<file path="config.mk">
export PLATFORM = ihp-sg13g2
export DESIGN_NAME = adc_sample_packetizer
export DESIGN_NICKNAME = d
export VERILOG_FILES = /design/src/rtl/adc_pkt_pkg.sv /design/src/rtl/adc_sample_queue.sv /design/src/rtl/adc_sample_packetizer.sv
export SDC_FILE = /design/constraint.sdc
export NUM_CORES = 1
export LEC_CHECK = 0
export CAP_MARGIN = 40
export CORE_ASPECT_RATIO = 0.5
export CORE_MARGIN = 35
export CORE_UTILIZATION = 40
export CTS_BUF_LIST = sg13g2_buf_2
export DETAILED_ROUTE_END_ITERATION = 16
export DONT_BUFFER_PORTS = 1
export GPL_TIMING_DRIVEN = 1
export MAX_ROUTING_LAYER = Metal4
export SLEW_MARGIN = 20
export SYNTH_ARGS = -nofsm -noshare
export SYNTH_HDL_FRONTEND = slang
export SYNTH_HIERARCHICAL = 1
export SYNTH_SLANG_ARGS = --single-unit
</file>
<file path="constraint.sdc">
create_clock -name I_clk -period 2.3 [get_ports I_clk]
set_input_delay 0.69 -clock I_clk [delete_from_list [all_inputs] [get_ports I_clk]]
set_output_delay 0.69 -clock I_clk [all_outputs]
set_load 0.05 [all_outputs]
</file>
<file path="src/rtl/adc_pkt_pkg.sv">
// Shared types and constants for the ADC sample packetizer.
//   pkt_state_t  : packetizer FSM state; names the byte currently held in the output register
//   HDR0_DEF/HDR1_DEF : default header bytes
//   DROP_W       : width of the dropped-sample counter
//   frame_bytes  : total bytes in a frame for a given samples-per-frame value
package adc_pkt_pkg;

  typedef enum logic [2:0] {
    ST_IDLE,
    ST_H0,
    ST_H1,
    ST_SEQ,
    ST_PAY,
    ST_CSUM
  } pkt_state_t;

  localparam logic [7:0] HDR0_DEF = 8'hA5;
  localparam logic [7:0] HDR1_DEF = 8'h5A;
  localparam int         DROP_W   = 16;

  // header(2) + seq(1) + checksum(1) + two samples packed into three bytes
  function automatic int frame_bytes(input int spf);
    return 4 + (3 * spf) / 2;
  endfunction

endpackage

</file>
<file path="src/rtl/adc_sample_queue.sv">
// Small synchronous show-ahead FIFO that absorbs UART backpressure.
//   i_clk, i_rst : clock, synchronous active-high reset
//   i_push/i_din : write request and data; ignored while full unless i_pop is also high
//   i_pop        : read request; advances the head
//   o_dout       : head entry (valid when !o_empty)
//   o_empty/o_full : occupancy flags
module adc_sample_queue #(
  parameter int DEPTH = 4,
  parameter int W     = 12
) (
  input  logic         i_clk,
  input  logic         i_rst,
  input  logic         i_push,
  input  logic         i_pop,
  input  logic [W-1:0] i_din,
  output logic [W-1:0] o_dout,
  output logic         o_empty,
  output logic         o_full
);

  localparam int             AW       = $clog2(DEPTH);
  localparam logic [AW:0]    FULL_CNT = (AW + 1)'(DEPTH);

  logic [W-1:0]  r_mem [DEPTH];
  logic [AW-1:0] r_wr;
  logic [AW-1:0] r_rd;
  logic [AW:0]   r_cnt;
  logic          w_push;
  logic          w_pop;

  assign o_empty = (r_cnt == '0);
  assign o_full  = (r_cnt == FULL_CNT);
  assign o_dout  = r_mem[r_rd];

  // When full, a simultaneous pop frees the slot the write lands in.
  assign w_push = i_push && (!o_full || i_pop);
  assign w_pop  = i_pop && !o_empty;

  always_ff @(posedge i_clk) begin
    if (w_push) r_mem[r_wr] <= i_din;
  end

  always_ff @(posedge i_clk) begin
    if (i_rst) begin
      r_wr  <= '0;
      r_rd  <= '0;
      r_cnt <= '0;
    end else begin
      if (w_push) r_wr <= r_wr + 1'b1;
      if (w_pop)  r_rd <= r_rd + 1'b1;
      case ({w_push, w_pop})
        2'b10:   r_cnt <= r_cnt + 1'b1;
        2'b01:   r_cnt <= r_cnt - 1'b1;
        default: r_cnt <= r_cnt;
      endcase
    end
  end

endmodule

</file>
<file path="src/rtl/adc_sample_packetizer.sv">
// Packs a 12-bit ADC sample stream into UART byte frames:
//   HDR0 HDR1 SEQ payload(3 bytes per sample pair) CSUM(XOR of SEQ and payload).
// Ports:
//   I_clk, I_rst                 : clock, synchronous active-high reset
//   I_sample_valid, I_sample     : unstallable sample stream
//   I_byte_ready                 : UART TX accepts O_byte this cycle
//   O_byte_valid, O_byte         : registered byte output
//   O_frame_start, O_frame_end   : first/last byte markers, qualified by O_byte_valid
//   O_seq                        : sequence number of the current or next frame
//   O_drop_cnt                   : saturating count of samples lost to a full queue
//
// state | meaning (byte held in the output register)
// IDLE  | nothing in flight, waiting for a queued sample
// H0    | HDR0
// H1    | HDR1
// SEQ   | sequence byte
// PAY   | payload byte (or stalled waiting for a sample)
// CSUM  | checksum byte
module adc_sample_packetizer
  import adc_pkt_pkg::*;
#(
  parameter int         SAMPLES_PER_FRAME = 64,
  parameter int         QUEUE_DEPTH       = 4,
  parameter logic [7:0] HDR0              = HDR0_DEF,
  parameter logic [7:0] HDR1              = HDR1_DEF
) (
  input  logic              I_clk,
  input  logic              I_rst,
  input  logic              I_sample_valid,
  input  logic [11:0]       I_sample,
  input  logic              I_byte_ready,
  output logic              O_byte_valid,
  output logic [7:0]        O_byte,
  output logic              O_frame_start,
  output logic              O_frame_end,
  output logic [7:0]        O_seq,
  output logic [DROP_W-1:0] O_drop_cnt
);

  localparam int            PAY_BYTES = frame_bytes(SAMPLES_PER_FRAME) - 4;
  localparam int            PW        = $clog2(PAY_BYTES + 1);
  localparam logic [PW-1:0] PAY_LAST  = PW'(PAY_BYTES);

  pkt_state_t    r_state;
  logic [1:0]    r_phase;
  logic [PW-1:0] r_pay_cnt;
  logic [3:0]    r_s0_lo;
  logic [7:0]    r_s1_lo;
  logic [7:0]    r_csum;

  logic [11:0]   w_head;
  logic          w_empty;
  logic          w_full;
  logic          w_load;
  logic          w_want_pay;
  logic          w_pay_ok;
  logic          w_pop;
  logic          w_drop;
  logic [7:0]    w_pay_byte;

  adc_sample_queue #(
    .DEPTH (QUEUE_DEPTH),
    .W     (12)
  ) u_queue (
    .i_clk   (I_clk),
    .i_rst   (I_rst),
    .i_push  (I_sample_valid),
    .i_pop   (w_pop),
    .i_din   (I_sample),
    .o_dout  (w_head),
    .o_empty (w_empty),
    .o_full  (w_full)
  );

  assign w_load     = !O_byte_valid || I_byte_ready;
  assign w_want_pay = (r_state == ST_SEQ) || ((r_state == ST_PAY) && (r_pay_cnt != PAY_LAST));
  // Phase 2 emits the latched low byte of s1 and never needs the queue.
  assign w_pay_ok   = (r_phase == 2'd2) || !w_empty;
  assign w_pop      = w_load && w_want_pay && (r_phase != 2'd2) && !w_empty;
  assign w_drop     = I_sample_valid && w_full && !w_pop;

  always_comb begin
    w_pay_byte = r_s1_lo;
    case (r_phase)
      2'd0:    w_pay_byte = w_head[11:4];
      2'd1:    w_pay_byte = {r_s0_lo, w_head[11:8]};
      default: w_pay_byte = r_s1_lo;
    endcase
  end

  always_ff @(posedge I_clk) begin
    if (I_rst) begin
      r_state       <= ST_IDLE;
      r_phase       <= '0;
      r_pay_cnt     <= '0;
      r_s0_lo       <= '0;
      r_s1_lo       <= '0;
      r_csum        <= '0;
      O_byte_valid  <= 1'b0;
      O_byte        <= '0;
      O_frame_start <= 1'b0;
      O_frame_end   <= 1'b0;
      O_seq         <= '0;
      O_drop_cnt    <= '0;
    end else begin
      if (w_drop && (O_drop_cnt != '1)) O_drop_cnt <= O_drop_cnt + 1'b1;

      if (w_load) begin
        // Anything not reloaded below leaves the register empty.
        O_byte_valid  <= 1'b0;
        O_frame_start <= 1'b0;
        O_frame_end   <= 1'b0;
        case (r_state)
          ST_IDLE: begin
            if (!w_empty) begin
              O_byte        <= HDR0;
              O_byte_valid  <= 1'b1;
              O_frame_start <= 1'b1;
              r_csum        <= '0;
              r_state       <= ST_H0;
            end
          end
          ST_H0: begin
            O_byte       <= HDR1;
            O_byte_valid <= 1'b1;
            r_state      <= ST_H1;
          end
          ST_H1: begin
            O_byte       <= O_seq;
            O_byte_valid <= 1'b1;
            r_csum       <= O_seq;
            r_pay_cnt    <= '0;
            r_phase      <= '0;
            r_state      <= ST_SEQ;
          end
          ST_SEQ, ST_PAY: begin
            if (w_want_pay) begin
              if (w_pay_ok) begin
                O_byte       <= w_pay_byte;
                O_byte_valid <= 1'b1;
                r_csum       <= r_csum ^ w_pay_byte;
                r_pay_cnt    <= r_pay_cnt + 1'b1;
                r_phase      <= (r_phase == 2'd2) ? 2'd0 : r_phase + 2'd1;
                if (r_phase == 2'd0) r_s0_lo <= w_head[3:0];
                if (r_phase == 2'd1) r_s1_lo <= w_head[7:0];
                r_state      <= ST_PAY;
              end
            end else begin
              O_byte       <= r_csum;
              O_byte_valid <= 1'b1;
              O_frame_end  <= 1'b1;
              r_state      <= ST_CSUM;
            end
          end
          ST_CSUM: begin
            // Checksum is always valid here, so w_load means it was accepted.
            O_seq   <= O_seq + 8'd1;
            r_state <= ST_IDLE;
          end
          default: r_state <= ST_IDLE;
        endcase
      end
    end
  end

endmodule

</file>
---- After elaboration in Yosys (flattened, before gate mapping) ----
Memories as Yosys holds them, arrays and structs flattened. A register that Yosys moved wholly into a read port is not among the register bits.
Index checks and enable logic that the tools add are counted.
storage, ports and cells
  output and inout bits ................... 35
  memories ................................ 1
  logic and storage cells ................. 107
  RAM bits ................................ 48
  bits of input ports ..................... 16
  bits in registers ....................... 74
cells by class
  muxes and demuxes ....................... 32
  bitwise operators ....................... 1
  eq/ne operators ......................... 17
  reduce and logical (&&, ||, !) cells .... 33
  add/subtract/negate cells ............... 8
memory list
  name           depth  width  rd ports  clocked after Yosys merged registers in  wr ports  RTL line                RTL
  u_queue.r_mem  4      12     1         1                                        1         adc_sample_queue.sv:24  logic [W-1:0] r_mem [DEPTH];
operators with widths
  kind                   number
  $mux 8                 6
  $pmux 8 s4             1
  $pmux 8 s3             1
  $add 16x1->16 const B  1
  $ne 16x16->1 const B   1
  $pmux 8 s2             1
  $reduce_and 5->1       3
  $mux 7                 2
  $pmux 7 s2             1
  $pmux 3 s4             1
  $mux 2                 5
  $eq 3x3->1 const B     3
  $logic_and 1x1->1      9
  $mux 3                 3
  $add 8x1->8 const B    1
  $mux 1                 8
  $ne 2x2->1 const B     4
  $reduce_and 4->1       2
  $xor 8x8->8            1
  $add 7x1->7 const B    1
  $ne 7x7->1 const B     1
  $add 2x1->2 const B    3
  $eq 3x2->1 const B     2
  $logic_not 3->1        2
  18 further kinds       28

---- Longest topological paths before layout ----
Gate-level depths: netlist of run 1.
  depth in word-level cells ............... 10
  depth in mapped cells ................... 14
  mapped depth without buffers ............ 8

---- Cells and area by module ----
The synthesis of run 1 kept the hierarchy.
modules (own cells, without submodules)
  module                 seq. area each (µm²)  instances  cells each  area an instance (µm²)
  adc_sample_packetizer  3282.2                1          471         7244.4
  adc_sample_queue       2792.4                1          170         4699.3

---- Worst setup path after synthesis of run 1 ----
OpenSTA, ideal clock, no wires.
  path kind ............................... input to register
  start ................................... input port I_byte_ready
  end ..................................... memory u_queue.r_mem[0][10]
  stages .................................. 11
  required time ........................... 2.178 ns
  buffers on the path ..................... 3
  path slack .............................. 0.374 ns
  setup time .............................. 0.122 ns
  arrival ................................. 1.804 ns
  cell sequence ........................... nor2b_1 -> nor3_1 -> nand3b_1 -> buf_2 -> buf_8 -> inv_1 -> nand2b_2 -> o21ai_1 -> nor3_2 -> buf_8 -> mux2_1
on the way
  cells in the longest elaborated chain, start to end .. 8
ends and longest elaborated chain
  what                             RTL line                     RTL
  start, declared                  adc_sample_packetizer.sv:31  input logic I_byte_ready,
  $logic_or 1x1->1                 adc_sample_packetizer.sv:75  assign w_load = !O_byte_valid || I_byte_ready;
  $logic_and 1x1->1 (3 in series)  adc_sample_packetizer.sv:79  assign w_pop = w_load && w_want_pay && (r_phase != 2'd2) && !w_empty;
  net w_pop                        adc_sample_packetizer.sv:57  logic w_pop;
  $logic_or 1x1->1                 adc_sample_queue.sv:36       assign w_push = i_push && (!o_full || i_pop);
  $logic_and 1x1->1                adc_sample_queue.sv:36
  $mux 1                           adc_sample_queue.sv:40       if (w_push) r_mem[r_wr] <= i_din;
  $mux 1 (implied by the code)     adc_sample_queue.sv:40
  end, declared                    adc_sample_queue.sv:24
The timed path passes the listed nets, and every way through them passes these cells.

---- Final worst setup path of run 1 ----
  start ................................... register r_state[2]
  end ..................................... register r_csum[4]
on the way
  cells in the longest elaborated chain, start to end .. 5
  elaborated cells on any way between the ends .. 13
  classes of those cells .................. eq/ne (6); mux (1); reduce/logical (6)
ends and longest elaborated chain
  what                               RTL line                                                   RTL
  start, declared                    adc_sample_packetizer.sv:44                                pkt_state_t r_state;
  start signal, assigned             adc_sample_packetizer.sv:93                                r_state <= ST_IDLE;
  start signal, assigned             adc_sample_packetizer.sv:120                               r_state <= ST_H0;
  start signal, assigned             adc_sample_packetizer.sv:126                               r_state <= ST_H1;
  $eq 3x3->1                         adc_sample_packetizer.sv:76, adc_sample_packetizer.sv:113
  $logic_and 1x1->1                  adc_sample_packetizer.sv:76                                assign w_want_pay = (r_state == ST_SEQ) || ((r_state == ST_PAY) && (r_pay_cnt != PAY_LAST));
  $logic_or 1x1->1                   adc_sample_packetizer.sv:76
  $ne 2x2->1 (no source line)        -
  $reduce_and 5->1 (no source line)  -
  end signal, assigned               adc_sample_packetizer.sv:131                               r_csum <= O_seq;
  end signal, assigned               adc_sample_packetizer.sv:141                               r_csum <= r_csum ^ w_pay_byte;
  end, declared                      adc_sample_packetizer.sv:49                                logic [7:0] r_csum;
Parallel ways exist; a longest one is shown, timed or not.
A chain may end at the register's enable or synchronous reset.

==> metrics.csv, run 1 <==
metric;value;unit
status;finished, violations left;
cts_made_buffers;49;
cp.required;2.60;ns
ios;51;
drcViolationCount;0;
die_x;314;um
cp_max_fo;8;
synth_seq_cells;124;
io_buffers;0;
critPathMostFrequentCell;buf_1;
synth.area.top_cells;dfrbpq_1 51%, mux2_1 7.4%, a21oi_1 4.4%, mux4_1 3.8%, nor2_1 3.8%;
path_clk_slew;0.07;ns
power.density;410;nW/um2
drv_cap;0;
final_hold_viol_count;0;
power;5.32;mW
taps;0;
start_kind;flip-flop;
layout_common_cells;124 x dfrbpq_1, 124 x tiehi, 63 x nor2_1, 58 x a21oi_1, 51 x buf_2;
rsz0062_at_grt;false;
cts_max_level;5;
layout-drive-gt1-share;0.0881;
skew;0.0317;ns
peakVddDrop;6.64;mV
grt_pass1_vias;5100;
grt_pass1_wl;32.8;mm
synth-main-ff-cell;dfrbpq_1;
postCtsSetupBuffers;0;
synth_top_cell_by_area;dfrbpq_1;
leakage;1030;nW
grt.overflow.total;0;
track_usage;0.0635;
via_per_inst;5.98;
antenna_left;0;
drv_slew;0;
area_delta_synth_final;8.69;%
postSynthCellCount;641;
regArea;6070;um2
slew_headroom;0.812;
violations;fanout limit;
diodes;0;
cts_root_buf;buf_2;
die_h;192;um
hold_buffers;0;
syn-cell-area;11900;um2
hold_path.class;reg2reg;
final.period_utilization;0.824;
grt_start_max_net_pins;60;
dp_hpwl;15.6;mm
numClockSinks;124;
crit_chain;buf_1 -> buf_1 -> inv_2 -> buf_1 -> nand4_1 -> a22oi_1 -> nor2_1 -> nand2b_1 -> a21oi_1;
setup-violations-final;0;
fin_crit;1.89;ns
slowest_delay;0.43;ns
synth_top_area_share;0.509;
slowest_stage;nor2_1;
vias;4816;
fin_tns_setup;0;ns
crit_type;reg2reg;
cts_tree;done;
synth-seq-area-share;0.509;
fmax;0.528;GHz
clk_latency;0.43;ns
yosys_warnings;4;
synth.avg_cell_area;18.6;um2
drv_fanout;1;
dieArea;60400;um2
multi_input_area;5160;um2
drt_iter0_markers;220;
cp.arrival;2.19;ns
postCtsResizedCells;0;
fp.coreArea;28600;um2
firstDrtPassIters;4;
route.detailed.wl_per_inst;26.1;um
worst_pin_slew;0.472;ns
num-fill-cells;1668;
routed_wl;21.0;mm
antenna_found_initial;0;
synth.distinct_cells;38;
end_kind;flip-flop;
place_congestion;0.578;
num_rows;31;
nets;820;
clockBufferDepth;3;
start_util;0.417;
-- where the power goes --
part,switching [mW],internal [mW]
Clock,0.552,0.422
Combinational,0.379,0.348
Sequential,0.237,3.38
Total,1.17,4.15
-- worst max-delay path, delay by kind of cell (launching register included) --
kind	cells	cell delay, ns
buffers and inverters	4	0.56
AO/OA/AOI/OAI	2	0.30
AND/OR/NAND/NOR	3	0.65
flip-flops	1	0.25
-- kinds of logic after synthesis --
kind of cell	Yosys count	share of synthesized area
and+or+nand+nor	233	0.175
AOI/OAI and AO/OA	124	0.102
DFF	124	0.509
muxes	66	0.121
buffers and inverters	64	0.0585
xor gates and xnor gates	28	0.0340
other	2	0.00122
-- area by class of cell --
| class | instances | share of cell area |
|---|---|---|
| Inverter | 16 | 0.00685 |
| Tie cell | 124 | 0.0693 |
| Clock buffer | 49 | 0.0342 |
| Clock inverter | 4 | 0.00168 |
| Sequential cell | 124 | 0.468 |
| Multi-Input combinational cell | 451 | 0.397 |
| Timing Repair Buffer | 38 | 0.0228 |
-- Yosys cell counts, types with 3 or more instances --
| cell | instances |
|---|---|
| mux4_1 | 12 |
| dfrbpq_1 | 124 |
| inv_1 | 15 |
| nor2_2 | 3 |
| xnor2_1 | 12 |
| mux2_2 | 5 |
| a22oi_1 | 12 |
| mux2_1 | 49 |
| buf_1 | 20 |
| nand4_1 | 18 |
| xor2_1 | 16 |
| and3_1 | 6 |
| nor3_2 | 4 |
| and2_1 | 19 |
| buf_2 | 11 |
| and4_1 | 4 |
| nor2b_1 | 20 |
| a21o_1 | 5 |
| nand2_1 | 45 |
| buf_4 | 4 |
| o21ai_1 | 39 |
| buf_8 | 13 |
| nor2_1 | 63 |
| a21oi_1 | 58 |
| nand3_1 | 9 |
| nand2b_1 | 15 |
| nand3b_1 | 8 |
| a221oi_1 | 10 |
| nor3_1 | 9 |
-- metrics by stage --
stage	util	hold WS (ns)	worst slack [ns]	cells	cell area, um2
6_report	0.453	0.299	0.405	806	13000
2_1_floorplan	-	0.278	0.374	763	12800
3_5_place_dp	0.437	0.292	0.233	753	12500
4_1_cts	0.453	0.305	0.435	806	13000
3_3_place_gp	0.437	0.287	0.268	753	12500
5_1_grt	0.453	0.313	0.225	806	13000
-- routing by layer --
metal	global-route usage	vias up	wire length (um)
Metal5	-	-	0
Metal4	0	0	329
Metal3	0.0758	68	9390
Metal2	0.111	2207	11300
Metal1	-	2541	-
-- path summary, 6_finish.rpt --
kind / from / to / slack [ns] / cells past startpoint
max: r_state[2] / r_csum[4] / 0.41 / 9
max reg2reg: r_state[2] / r_csum[4] / 0.41 / 9
min: r_s1_lo[6] / r_s1_lo[6] / 0.30 / 2
min reg2reg: r_s1_lo[6] / r_s1_lo[6] / 0.30 / 2
-- registers in the layout, summed over array words and instances, names as in the netlist, 3 cells and up, named ones only --
name / count
O_byte: 8
O_drop_cnt: 16
O_seq: 8
r_csum: 8
r_pay_cnt: 7
r_s0_lo: 4
r_s1_lo: 8
r_state: 3
u_queue/r_cnt: 3
u_queue/r_mem: 48
No activity file was read; power rests on OpenSTA's default activity.
==> run 2, diff against run 1 <==
Settings changed: ABC_AREA set to 1.
Clock period 2.3 ns to 1.81 ns, I/O delays scaled along.
==> run 2 against run 1 <==
  * Total power rose by 43%
  * The flow still finishes with violations (fanout limit)
  * Count of clock-buffer cells in the layout did not move
  * Non-clock buffer count rose by 60
  * Fmax rose by 12%
  * Worst hold slack got worse by 0.12 ns
  * Sequential share of layout area decreased by 1.6 points
  * Via count increased by 13%
  * Sequential cell count stayed put
  * Combinational power increased by 120%
  * Routed wire length up 5.4%
  * Largest cell class unchanged
  * Critical path type unchanged
==> metrics.csv, run 2 <==
metric;value;unit;change
status;finished, violations left;;
violations;fanout limit;;
num_rows;31;;unchanged
worst_pin_slew;0.350;ns;-0.121 ns
synth-seq-area-share;0.520;;+0.0118
layout_common_cells;124 x tiehi, 123 x dfrbpq_1, 107 x nand2_1, 104 x a21oi_1, 84 x inv_1;;
drv_cap;0;;unchanged
antenna_found_initial;0;;unchanged
seqPwrFrac;0.626;;-0.054
cp.required;2.11;ns;-0.49 ns
leakage;971;nW;-5.9%
peakVddDrop;10.2;mV;+53%
synth.area.top_cells;dfrbpq_1 52%, a21oi_1 8.1%, nand2_1 6.7%, o21ai_1 5.1%, nor2_1 4.4%;;
grt_pass1_wl;34.9;mm;+6.5%
final_util;0.475;;+0.0217
end_kind;flip-flop;;
vias;5459;;+13%
start_kind;flip-flop;;
top_register;u_queue/r_mem;;
path_clk_slew;0.06;ns;about the same
drt_iter0_markers;243;;+10%
slowest_stage;dfrbpq_1;;
hold_depth;1;;-1
track_usage;0.0671;;+0.00356
firstDrtPassIters;4;;unchanged
nets;1013;;+24%
place_congestion;0.580;;+0.45%
grt_start_max_net_pins;28;;-53%
netlist_top_cells_count;124 x dfrbpq_1, 108 x nand2_1, 104 x a21oi_1, 81 x inv_1, 71 x nor2_1;;
syn-cell-area;11700;um2;-2.3%
area_delta_synth_final;15.2;%;
fin_crit;1.69;ns;-0.206 ns
yosys_warnings;4;;unchanged
start_util;0.413;;-0.00458
cts_tree;done;;
cts_made_buffers;49;;unchanged
layout_commonest_cell;tiehi;;
io_buffers;0;;unchanged
slew_headroom;0.860;;+0.0484
via_per_inst;5.46;;-8.5%
final_hold_viol_count;0;;unchanged
postSynthCellCount;760;;+19%
internal_power;5.53;mW;+33%
drcViolationCount;0;;unchanged
fp.coreArea;28300;um2;-1.2%
power_frac_clock;0.161;;-0.022
reg_top3;u_queue/r_mem: 48 flops, O_drop_cnt: 16 flops;;
taps;0;;unchanged
cp.arrival;1.98;ns;-0.21 ns
synth_top_area_share;0.520;;+0.0118
synth.avg_cell_area;15.4;um2;-18%
dp_hpwl;17.0;mm;+9.1%
drv_fanout;1;;unchanged
cts_root_buf;buf_2;;
cp.depth;13;;+4
diodes;0;;unchanged
crit_type;reg2reg;;
drv_slew;0;;unchanged
path_buf_inv;3;;-1
p_switching;2.09;mW;+79%
routed_wl;22.1;mm;+5.4%
numClockSinks;124;;unchanged
yosysMostFrequentCell;dfrbpq_1;;
crit_chain;nand2_2 -> nor3_2 -> nand4_1 -> nor3_2 -> nand3_1 -> nor3_2 -> nand3_1 -> buf_4 -> nand2_2 -> inv_8 -> buf_8 -> nor2_2 -> nor2_1;;
skew;0.0161;ns;-0.0156 ns
die_x;312;um;-0.89%
reg2reg_depth;13;;+4
switching_share;0.274;;+0.0550
final.period_utilization;0.933;;+0.109
grt.overflow.total;0;;unchanged
slowest_delay;0.20;ns;-0.23 ns
largest_register_ffs;48;;unchanged
synth-main-ff-cell;dfrbpq_1;;
hold_path.class;in2reg;;
synth_top_cell_by_area;dfrbpq_1;;
p_comb_frac;0.213;;+0.076
cts_max_level;5;;unchanged
clockBufferDepth;3;;unchanged
layout-drive-gt1-share;0.115;;+0.0270
fmax;0.592;GHz;+12%
setup-violations-final;0;;unchanged
synth.distinct_cells;32;;-16%
synth_seq_cells;124;;unchanged
antenna_left;0;;unchanged
ios;51;;unchanged
dieArea;59500;um2;-1.6%
cp_max_fo;8;;unchanged
crit_family;simple AND/OR/NAND/NOR gates;;
die_h;191;um;-0.72%
grt_pass1_vias;5680;;+11%
route.detailed.wl_per_inst;22.2;um;-15%
clk_latency;0.42;ns;about the same
power.density;567;nW/um2;+38%
critPathMostFrequentCell;nor3_2;;
hold_slack;0.181;ns;-0.118 ns
## run 2: cells by family (layout without fill, tap and decap cells)
family                    count (synthesis)  in the layout  share of synthesized area
DFF                                     124            124                      0.520
other                                     2            124                    0.00124
AOI/OAI and AO/OA                       195            195                      0.158
xor gates and xnor gates                 19             19                     0.0236
and+or+nand+nor                         302            302                      0.219
muxes                                     1              1                    0.00155
buffers and inverters                   117            234                     0.0752
## run 2: path summary, 6_finish.rpt
| path | startpoint | to | slack [ns] |
|---|---|---|---|
| max | O_drop_cnt[0] | O_drop_cnt[2] | 0.12 |
| min | I_rst | O_drop_cnt[10] | 0.18 |
| max reg2reg | O_drop_cnt[0] | O_drop_cnt[2] | 0.12 |
| min reg2reg | u_queue/r_mem[3][1] | u_queue/r_mem[3][1] | 0.29 |
## run 2: stage by stage
step                      cells  total power [mW]  area, um2  setup TNS [ns]  worst slack (ns)
after floorplan             882              5.94      12600               0            0.0451
after global placement      930              6.38      12800               0            0.0356
after detailed placement    930              6.42      12800               0            0.0108
after CTS                   983              7.63      13300               0            0.0537
after global routing        999              8.04      13400          -0.215           -0.0334
final                       999              7.63      13400               0             0.122
## run 2: metal layers
layer / track usage / wire length (um) / vias to the layer above
Metal1: - / - / 2968
Metal2: 0.116 / 11900 / 2432
Metal3: 0.0816 / 9950 / 59
Metal4: 0 / 288 / 0
Metal5: - / 0 / -
## run 2: power by group through the flow
stage | registers (mW) | logic [mW] | clock network (mW)
2_1_floorplan | 4.76 | 1.18 | 0
3_3_place_gp | 4.82 | 1.56 | 0
3_5_place_dp | 4.84 | 1.59 | 0
4_1_cts | 4.78 | 1.60 | 1.25
5_1_grt | 4.81 | 1.84 | 1.38
6_report | 4.77 | 1.62 | 1.23
## run 2: timing repair
item | CTS | global route
setup buffers | 0 | 16
resized for setup | 0 | 10
setup endpoints to repair | 0 | 63
hold endpoints to repair | 0 | 0
hold buffers | 0 | 0
## run 2: area by class of cell
| cell class | count | area, um2 |
|---|---|---|
| fillers | 1712 | 14800 |
| flip-flops and latches | 124 | 6080 |
| multi-input cells | 517 | 4710 |
| tie cells | 124 | 900 |
| repair buffers | 98 | 818 |
| inverters | 83 | 468 |
| clock buffers | 49 | 445 |
| clock inverters | 4 | 21.8 |
==> run 3, diff against run 2 <==
Settings changed: ABC_AREA 1 to 0.
Clock period 1.81 ns to 2.2 ns, I/O delays scaled along.
==> run 3 against run 2 <==
  * The flow still finishes with violations (fanout limit)
  * Largest cell class unchanged
  * Final area is 3.2% lower
  * Worst hold slack better by 0.12 ns
  * Setup slack better by 0.20 ns
  * Largest power group unchanged
  * Critical path type unchanged
==> metrics.csv, run 3 (synthesized netlist as in run 1, its figures left out) <==
metric;value;unit;change
status;finished, violations left;;
violations;fanout limit;;
slew_headroom;0.849;;-0.0111
num_rows;31;;unchanged
clockBufferDepth;3;;unchanged
vias;4843;;-11%
track_usage;0.0637;;-0.00334
fp.coreArea;28600;um2;+1.2%
crit_chain;buf_1 -> nand2_1 -> mux2_2 -> nand3b_1 -> inv_1 -> nand2b_2 -> o21ai_1 -> nor3_2 -> buf_1 -> mux2_1;;
fmax;0.532;GHz;-10%
dp_hpwl;15.7;mm;-7.7%
drv_cap;0;;unchanged
die_h;192;um;+0.73%
taps;0;;unchanged
hold_buffers;0;;unchanged
start_util;0.417;;+0.00458
place_congestion;0.579;;-0.26%
area_delta_synth_final;8.92;%;
regArea;6070;um2;about the same
start_kind;flip-flop;;
io_buffers;0;;unchanged
dieArea;60400;um2;+1.6%
grt_pass1_wl;32.7;mm;-6.2%
skew;0.0233;ns;+0.00724 ns
layout-drive-gt1-share;0.0864;;-0.0287
die_x;314;um;+0.89%
multi_input_area;5160;um2;+9.4%
antenna_left;0;;unchanged
reg_top3;u_queue/r_mem: 48 flops, O_drop_cnt: 16 flops;;
cts_root_buf;buf_2;;
num-fill-cells;1701;;-0.64%
final_hold_viol_count;0;;unchanged
antenna_found_initial;0;;unchanged
cts_made_buffers;49;;unchanged
peakVddDrop;7.25;mV;-29%
nets;824;;-19%
slowest_stage;mux2_2;;
wl_metal2;11.3;mm;-4.7%
cp.required;2.49;ns;+0.38 ns
power.density;428;nW/um2;-25%
hold_path.class;reg2reg;;
cts_tree;done;;
end_kind;flip-flop;;
grt.overflow.total;0;;unchanged
metal4_length;521;um;+81%
crit_family;simple AND/OR/NAND/NOR gates;;
setup-violations-final;0;;unchanged
ios;51;;unchanged
slowest_delay;0.21;ns;about the same
top_register;u_queue/r_mem;;
final.period_utilization;0.855;;-0.0776
path_buf_inv;3;;unchanged
fin_crit;1.88;ns;+0.193 ns
route.detailed.wl_per_inst;26.3;um;+19%
clk_latency;0.42;ns;about the same
firstDrtPassIters;4;;unchanged
wl_metal3;9.45;mm;-5.0%
rsz0062_at_grt;false;;
postCtsSetupBuffers;0;;unchanged
drv_fanout;1;;unchanged
worst_pin_slew;0.378;ns;+0.0278 ns
grt_start_max_net_pins;60;;+110%
drt_iter0_markers;162;;-33%
largest_register_ffs;48;;unchanged
layout_common_cells;124 x dfrbpq_1, 124 x tiehi, 63 x nor2_1, 58 x a21oi_1, 50 x buf_2;;
routed_wl;21.3;mm;-3.8%
drcViolationCount;0;;unchanged
diodes;0;;unchanged
cts_max_level;5;;unchanged
grt_pass1_vias;4974;;-12%
postCtsResizedCells;0;;unchanged
hold_slack;0.298;ns;+0.117 ns
fin_tns_setup;0;ns;unchanged
drv_slew;0;;unchanged
crit_type;reg2reg;;
cp.arrival;2.17;ns;+0.19 ns
critPathMostFrequentCell;buf_1;;
via_per_inst;5.98;;+9.4%
path_clk_slew;0.05;ns;about the same
numClockSinks;124;;unchanged
cp_max_fo;8;;unchanged
leakage;1020;nW;+5.2%
[run 3: cell types whose count changed in the layout (fill, tap and decap cells not counted), moves of 13 or more]
cell     previous run  this run
a21oi_1           104        58
nor2_2             22         3
buf_1              81        40
nand2_1           107        45
nor2b_1             7        20
nor3_1             26         9
inv_1              84        19
and2_1              2        19
nand4_1             4        18
nand3_1            32         9
o21ai_1            66        39
mux2_1              1        49
[run 3: tightest hold or removal path: stages (launching register included)]
cell and delay (ns):
dfrbpq_1 0.18, nand2_1 0.03, a21oi_1 0.05
[run 3: worst paths after layout]
kind / start / end / slack, ns / cells past startpoint
worst max-delay path: r_state[0] / u_queue/r_mem[2][7] / 0.32 / 10
worst min-delay path: r_s1_lo[4] / r_s1_lo[4] / 0.30 / 2
worst max register to register: r_state[0] / u_queue/r_mem[2][7] / 0.32 / 10
worst min register to register: r_s1_lo[4] / r_s1_lo[4] / 0.30 / 2
[run 3: metal layers]
layer / part of all wire / GRT usage / up-vias
Metal1: - / - / 2547
Metal2: 0.53 / 0.111 / 2191
Metal3: 0.44 / 0.0764 / 105
Metal4: 0.024 / 0 / 0
Metal5: 0 / - / -
[run 3: area by class of cell]
cell class | instances | area share
clock buffer | 49 | 0.0342
clock inverter | 4 | 0.00167
inverter | 16 | 0.00683
multi-input combinational | 451 | 0.396
sequential | 124 | 0.467
tie | 124 | 0.0692
timing repair buffer | 42 | 0.0248
[run 3: where the power goes]
part           switching, mW  internal (mW)  total, mW
clock network          0.573          0.441       1.01
registers              0.247           3.54       3.78
logic                  0.401          0.367      0.768
[run 3: metrics by stage]
stage | area (um2) | power, mW | util | setup WS [ns] | instances
final | 13000 | 5.57 | 0.454 | 0.319 | 810
after global routing | 13000 | 5.80 | 0.454 | 0.147 | 810
after CTS | 13000 | 5.59 | 0.454 | 0.316 | 810
after detailed placement | 12500 | 4.60 | 0.438 | 0.138 | 757
after global placement | 12500 | 4.58 | 0.438 | 0.177 | 757
after floorplan | 12800 | 4.45 | - | 0.304 | 763
